`config.mk`:
```
export PLATFORM = ihp-sg13g2
export DESIGN_NAME = calc_sched
export DESIGN_NICKNAME = d
export VERILOG_FILES = /design/src/rtl/calc_sched.sv
export SDC_FILE = /design/constraint.sdc
export NUM_CORES = 1
export LEC_CHECK = 0
export ABC_AREA = 1
export BUFFER_PORTS_ARGS = -buffer_cell sg13g2_buf_1
export CAP_MARGIN = 0
export CORE_UTILIZATION = 52
export DETAILED_ROUTE_END_ITERATION = 6
export PLACE_DENSITY = 0.82
export SLEW_MARGIN = 30
export SYNTH_ARGS = -nofsm -noshare
export SYNTH_HDL_FRONTEND = slang
export SYNTH_SLANG_ARGS = --single-unit
export TNS_END_PERCENT = 5
```
`constraint.sdc`:
```
create_clock -name clk -period 1.3 [get_ports clk]
set_input_delay 0.26 -clock clk [delete_from_list [all_inputs] [get_ports clk]]
set_output_delay 0.26 -clock clk [all_outputs]
set_load 0.02 [all_outputs]
```
`src/rtl/calc_sched.sv`:
```
// calc_sched: round-robin scheduler between two requesters sharing a single
// serial arithmetic core.
//
// A granted job is fed to the core as up to three strobed words: operand A,
// the opcode, and operand B (binary opcodes only). Each word is separated by
// one idle cycle. The scheduler then captures the core's registered result
// and reports it with a one-cycle done pulse. Invalid opcodes are acknowledged
// together with err, and the core is never touched for them.
//
// Ports:
//   clk, rst           clock; synchronous active-high reset
//   req0/req1          requests, held high until the matching ack
//   a0/a1, b0/b1       8-bit operands (B ignored for unary opcodes)
//   op0/op1            3-bit opcodes
//   ack0/ack1          one-cycle pulse: request accepted, operands latched
//   err                one-cycle pulse with ack: opcode rejected
//   done, rid, res     result pulse, requester id, result (held until next done)
//   busy               high whenever the scheduler is not idle
//   c_rst              core reset (follows rst directly)
//   c_valid, c_data    registered core entry strobe and data
//   c_result           core registered result
module calc_sched #(
  parameter int FIRST_PRIO = 0
) (
  input  logic       clk,
  input  logic       rst,
  input  logic       req0,
  input  logic       req1,
  input  logic [7:0] a0,
  input  logic [7:0] a1,
  input  logic [2:0] op0,
  input  logic [2:0] op1,
  input  logic [7:0] b0,
  input  logic [7:0] b1,
  output logic       ack0,
  output logic       ack1,
  output logic       done,
  output logic       rid,
  output logic [7:0] res,
  output logic       err,
  output logic       busy,
  output logic       c_rst,
  output logic       c_valid,
  output logic [7:0] c_data,
  input  logic [7:0] c_result
);

  typedef enum logic [3:0] {
    IDLE,
    SEND_A,
    GAP_A,
    SEND_OP,
    GAP_OP,
    SEND_B,
    WAIT,
    DONE,
    REJECT
  } state_t;

  state_t     state;
  logic [7:0] job_a;
  logic [7:0] job_b;
  logic [2:0] job_op;
  logic       job_id;
  logic       last_id;

  logic       any_req;
  logic       win_id;
  logic [7:0] win_a;
  logic [7:0] win_b;
  logic [2:0] win_op;
  logic       win_op_ok;
  logic       job_unary;

  // The core shares our reset so both sides restart in step.
  assign c_rst = rst;
  assign busy  = (state != IDLE);

  // On a tie the requester that was not served last wins; a lone request
  // always wins regardless of the pointer.
  always_comb begin
    any_req = req0 | req1;
    if (req0 && req1) begin
      win_id = ~last_id;
    end else begin
      win_id = req1;
    end
  end

  assign win_a     = win_id ? a1 : a0;
  assign win_b     = win_id ? b1 : b0;
  assign win_op    = win_id ? op1 : op0;
  assign win_op_ok = (win_op[2:1] != 2'b11);
  assign job_unary = (job_op == 3'd3) || (job_op == 3'd4) || (job_op == 3'd5);

  // All outputs are registered. Each is assigned on the edge that enters the
  // state it belongs to, so the pulse lines up with that state's cycle.
  always_ff @(posedge clk) begin
    if (rst) begin
      state   <= IDLE;
      c_valid <= 1'b0;
      c_data  <= 8'd0;
      ack0    <= 1'b0;
      ack1    <= 1'b0;
      done    <= 1'b0;
      err     <= 1'b0;
      rid     <= 1'b0;
      res     <= 8'd0;
      job_a   <= 8'd0;
      job_b   <= 8'd0;
      job_op  <= 3'd0;
      job_id  <= 1'b0;
      last_id <= (FIRST_PRIO == 0);
    end else begin
      c_valid <= 1'b0;
      ack0    <= 1'b0;
      ack1    <= 1'b0;
      done    <= 1'b0;
      err     <= 1'b0;
      case (state)
        IDLE: begin
          if (any_req) begin
            job_a   <= win_a;
            job_b   <= win_b;
            job_op  <= win_op;
            job_id  <= win_id;
            // The pointer advances on rejected grants too.
            last_id <= win_id;
            ack0    <= ~win_id;
            ack1    <= win_id;
            if (win_op_ok) begin
              state   <= SEND_A;
              c_valid <= 1'b1;
              c_data  <= win_a;
            end else begin
              state <= REJECT;
              err   <= 1'b1;
            end
          end
        end
        SEND_A: begin
          state <= GAP_A;
        end
        GAP_A: begin
          state   <= SEND_OP;
          c_valid <= 1'b1;
          c_data  <= {5'b0, job_op};
        end
        SEND_OP: begin
          if (job_unary) begin
            state <= WAIT;
          end else begin
            state <= GAP_OP;
          end
        end
        GAP_OP: begin
          state   <= SEND_B;
          c_valid <= 1'b1;
          c_data  <= job_b;
        end
        SEND_B: begin
          state <= WAIT;
        end
        WAIT: begin
          // The core result is settled by the end of this cycle.
          res   <= c_result;
          rid   <= job_id;
          done  <= 1'b1;
          state <= DONE;
        end
        DONE: begin
          state <= IDLE;
        end
        REJECT: begin
          state <= IDLE;
        end
        default: begin
          state <= IDLE;
        end
      endcase
    end
  end

endmodule

```
==> impl_results.md <==
* Outcome: completed
* Sequential fraction of the synthesis area at 49.7%
* Floorplan row count at 22
* Post-layout minimum cycle time at 1.19 ns
* VDD IR max at 6.28 mV
* N_taps at 0
* Final wirelength at 7300 um
* Clock share of power at 13.5%
* CTS Sinks at 39
* Worst setup EP type: register
* CP peak stage delay at 0.20 ns
* Die height at 121 um
* Initial core utilization at 54.1%
* Ant diodes at 0
* Seq pwr share at 55.6%
* Multi-input logic area at 0.00161 mm^2
* Required time worst endpoint at 1.38 ns
* TNS Setup at 0 ns
* Gr ovfl total at 0
* Critical path arrival at 1.27 ns
* Worst hold slack at 0.204 ns
* Placed cell count at 378
* Critical path's top delay family: simple AND/OR/NAND/NOR gates
* Logic pwr share at 30.9%
* RSZ-0062 raised after global routing: true
* CTS tree: done
* Number of I/O pins at 74
* Post-synth top flop: dfrbpq_1
* First-pass GRT wire length at 11,700 um
* FF/Latch Area at 0.00191 mm^2
* Finished Layout Cells at 388
* Port Buffer Count at 73
* Final max-slew violation count at 0
* Final Hold Viols at 0
* Fmax at 840 MHz
* Synth Register Bits at 39
* Layout area overhead at 25.6%
* Startpoint Class: register
* DRC viols at 0
* Mapped Area at 0.00384 mm^2
* Synthesized instance count at 260
* Most frequent cells in the layout: buf_1 (85), nand2_1 (42), dfrbpq_1 (39), tiehi (39), a21oi_1 (32)
* Leak Pwr at 0.157 uW
* Most common cell on crit path: nor2_2
* Share of post-route cells with drive strength above 1 at 12.1%
* Metal3 wire length at 3180 um
* Die Area at 0.0146 mm^2
* CP cell instances: nor2_2 > nand2_2 > nor2_2 > buf_4 > inv_4 > buf_1 > a221oi_1
* Final Skew at 0.00413 ns
* Buf/Inv on CP at 3
* Power per cell area at 784 mW/mm^2
* Metal2 wire length at 4070 um
* Routed len/inst at 18.8 um
* Final worst-path cycle share at 91.5%
* Largest net degree at the start of global routing at 9
* Finish-stage setup viols at 0
* Total power at 3780 uW
* DIE WIDTH at 121 um
* Worst-Skew Late Latency at 0.22 ns
* Max-cap violation count at 0
* Commonest non-fill, non-tap cell in the layout: buf_1
* GPL Wtd Cong at 0.538
* Max-fanout violation count at 0
* Number of antenna violations at the first check in global routing at 0
* CP Max Fanout at 7
* Hold buffer count at CTS at 0
* Path type of the worst setup path: register to register
* Drt via density at 4.86
* Int Power at 2750 uW
* Ys Warns at 1
* CTS buffer count at 9
* Hold Path Class: input pin to register
* Vias in the first global route at 2,011
* Dpl hpwl at 6100 um
* Fill count at 404
* Library cells used by synthesis at 26
* Worst slew pin tran at 0.184 ns
* Slowest cell on the critical path: dfrbpq_1
* Detailed-route via count at 1,885
* Starting DRC count in detailed routing at 71
* Switching pwr at 1030 uW
* CTS H-tree lvls at 3
* Sw Ratio at 27.1%
* Max-slew headroom at 92.7%
* Total GRT Usage at 7.29%
* Clock tree buffer depth at 2
* Metal4 WL at 54 um
* Synth Area per Inst at 14.8 um^2
* NumNets Final at 439
* Post-DRT Antenna Nets at 0
* Core area at 0.00711 mm^2
* Root Buffer: buf_4
* Clock-pin slew on the worst setup and hold paths at 0.04 ns
* First-pass DRT Iterations at 4
## per-layer routing
layer   global-route usage (%)  vias up  part of all wire [%]
Metal1                       -     1084                     -
Metal2                    18.2      783                    56
Metal3                    11.7       18                    44
Metal4                       0        0                  0.74
Metal5                       0        -                     0
## cell usage after synthesis (2+ instances only)
| cell type | n | share of area (%) |
|---|---|---|
| a21oi_1 | 32 | 7.6 |
| a221oi_1 | 4 | 1.5 |
| buf_1 | 4 | 0.76 |
| buf_2 | 6 | 1.4 |
| buf_8 | 2 | 1.2 |
| dfrbpq_1 | 39 | 50 |
| inv_1 | 28 | 4.0 |
| nand2_1 | 42 | 7.9 |
| nand2_2 | 15 | 4.3 |
| nand3_1 | 10 | 2.4 |
| nand3b_1 | 3 | 0.99 |
| nor2_1 | 17 | 3.2 |
| nor2_2 | 3 | 0.85 |
| nor2b_1 | 9 | 2.1 |
| nor2b_2 | 9 | 3.0 |
| nor3_1 | 8 | 1.9 |
| o21ai_1 | 20 | 4.7 |
## worst reg2reg max path: stages (launching register included)
cell	delay, ns
dfrbpq_1	0.20
nor2_2	0.10
nand2_2	0.09
nor2_2	0.14
buf_4	0.16
inv_4	0.05
buf_1	0.12
a221oi_1	0.18
## stage by stage
| step | util (%) | cell area (um^2) | setup slack [ns] |
|---|---|---|---|
| after CTS | 67.8 | 4820 | 0.0871 |
| after global routing | 67.9 | 4820 | -0.00419 |
| final | 67.9 | 4820 | 0.110 |
| after detailed placement | 65.9 | 4680 | 0.0424 |
| after global placement | 65.9 | 4680 | 0.0805 |
| after floorplan | - | 4120 | 0.295 |
## kinds of logic (layout without fill, tap and decap cells)
logic type | Yosys count | count (layout) | share of synthesized area [%]
buf+inv | 43 | 133 | 8.22
compound gates | 59 | 59 | 14.8
flops | 39 | 39 | 49.7
simple gates | 118 | 118 | 27.1
other cells | 1 | 39 | 0.189
## power groups by stage
stage	registers, uW	clock network (uW)	logic (uW)
after floorplan	2180	0	829
after global placement	2120	0	1140
after detailed placement	2120	0	1160
after CTS	2110	525	1160
after global routing	2130	569	1300
final	2100	511	1170
## state kept, by name (all words and copies together) (netlist names)
register and flops:
c_data 8, job_b 8, res 8, state 4, job_op 3, ack0 1
ack1 1, c_valid 1, done 1, err 1, job_id 1, last_id 1
rid 1
## cell type report
class | instances | share of cell area (%)
tie cells | 39 | 5.87
clock buffers | 9 | 2.71
repair buffers | 93 | 14.8
flip-flops and latches | 39 | 39.6
multi-input cells | 177 | 33.3
clock inverters | 1 | 0.113
inverters | 30 | 3.54
## final timing paths
| kind | endpoint | slack [ns] | startpoint | cells after the start |
|---|---|---|---|---|
| worst max register to register | job_b[0] | 0.11 | state[3] | 7 |
| worst min register to register | res[7] | 0.29 | res[7] | 2 |
| worst min-delay path | job_b[6] | 0.20 | b0[6] | 3 |
| worst max-delay path | job_b[0] | 0.11 | state[3] | 7 |
## repair_timing
item,in CTS,in global routing
setup buffers,0,0
gates resized for setup,0,2
endpoints found under the setup margin,0,4
(Power assumes the default switching activity.)
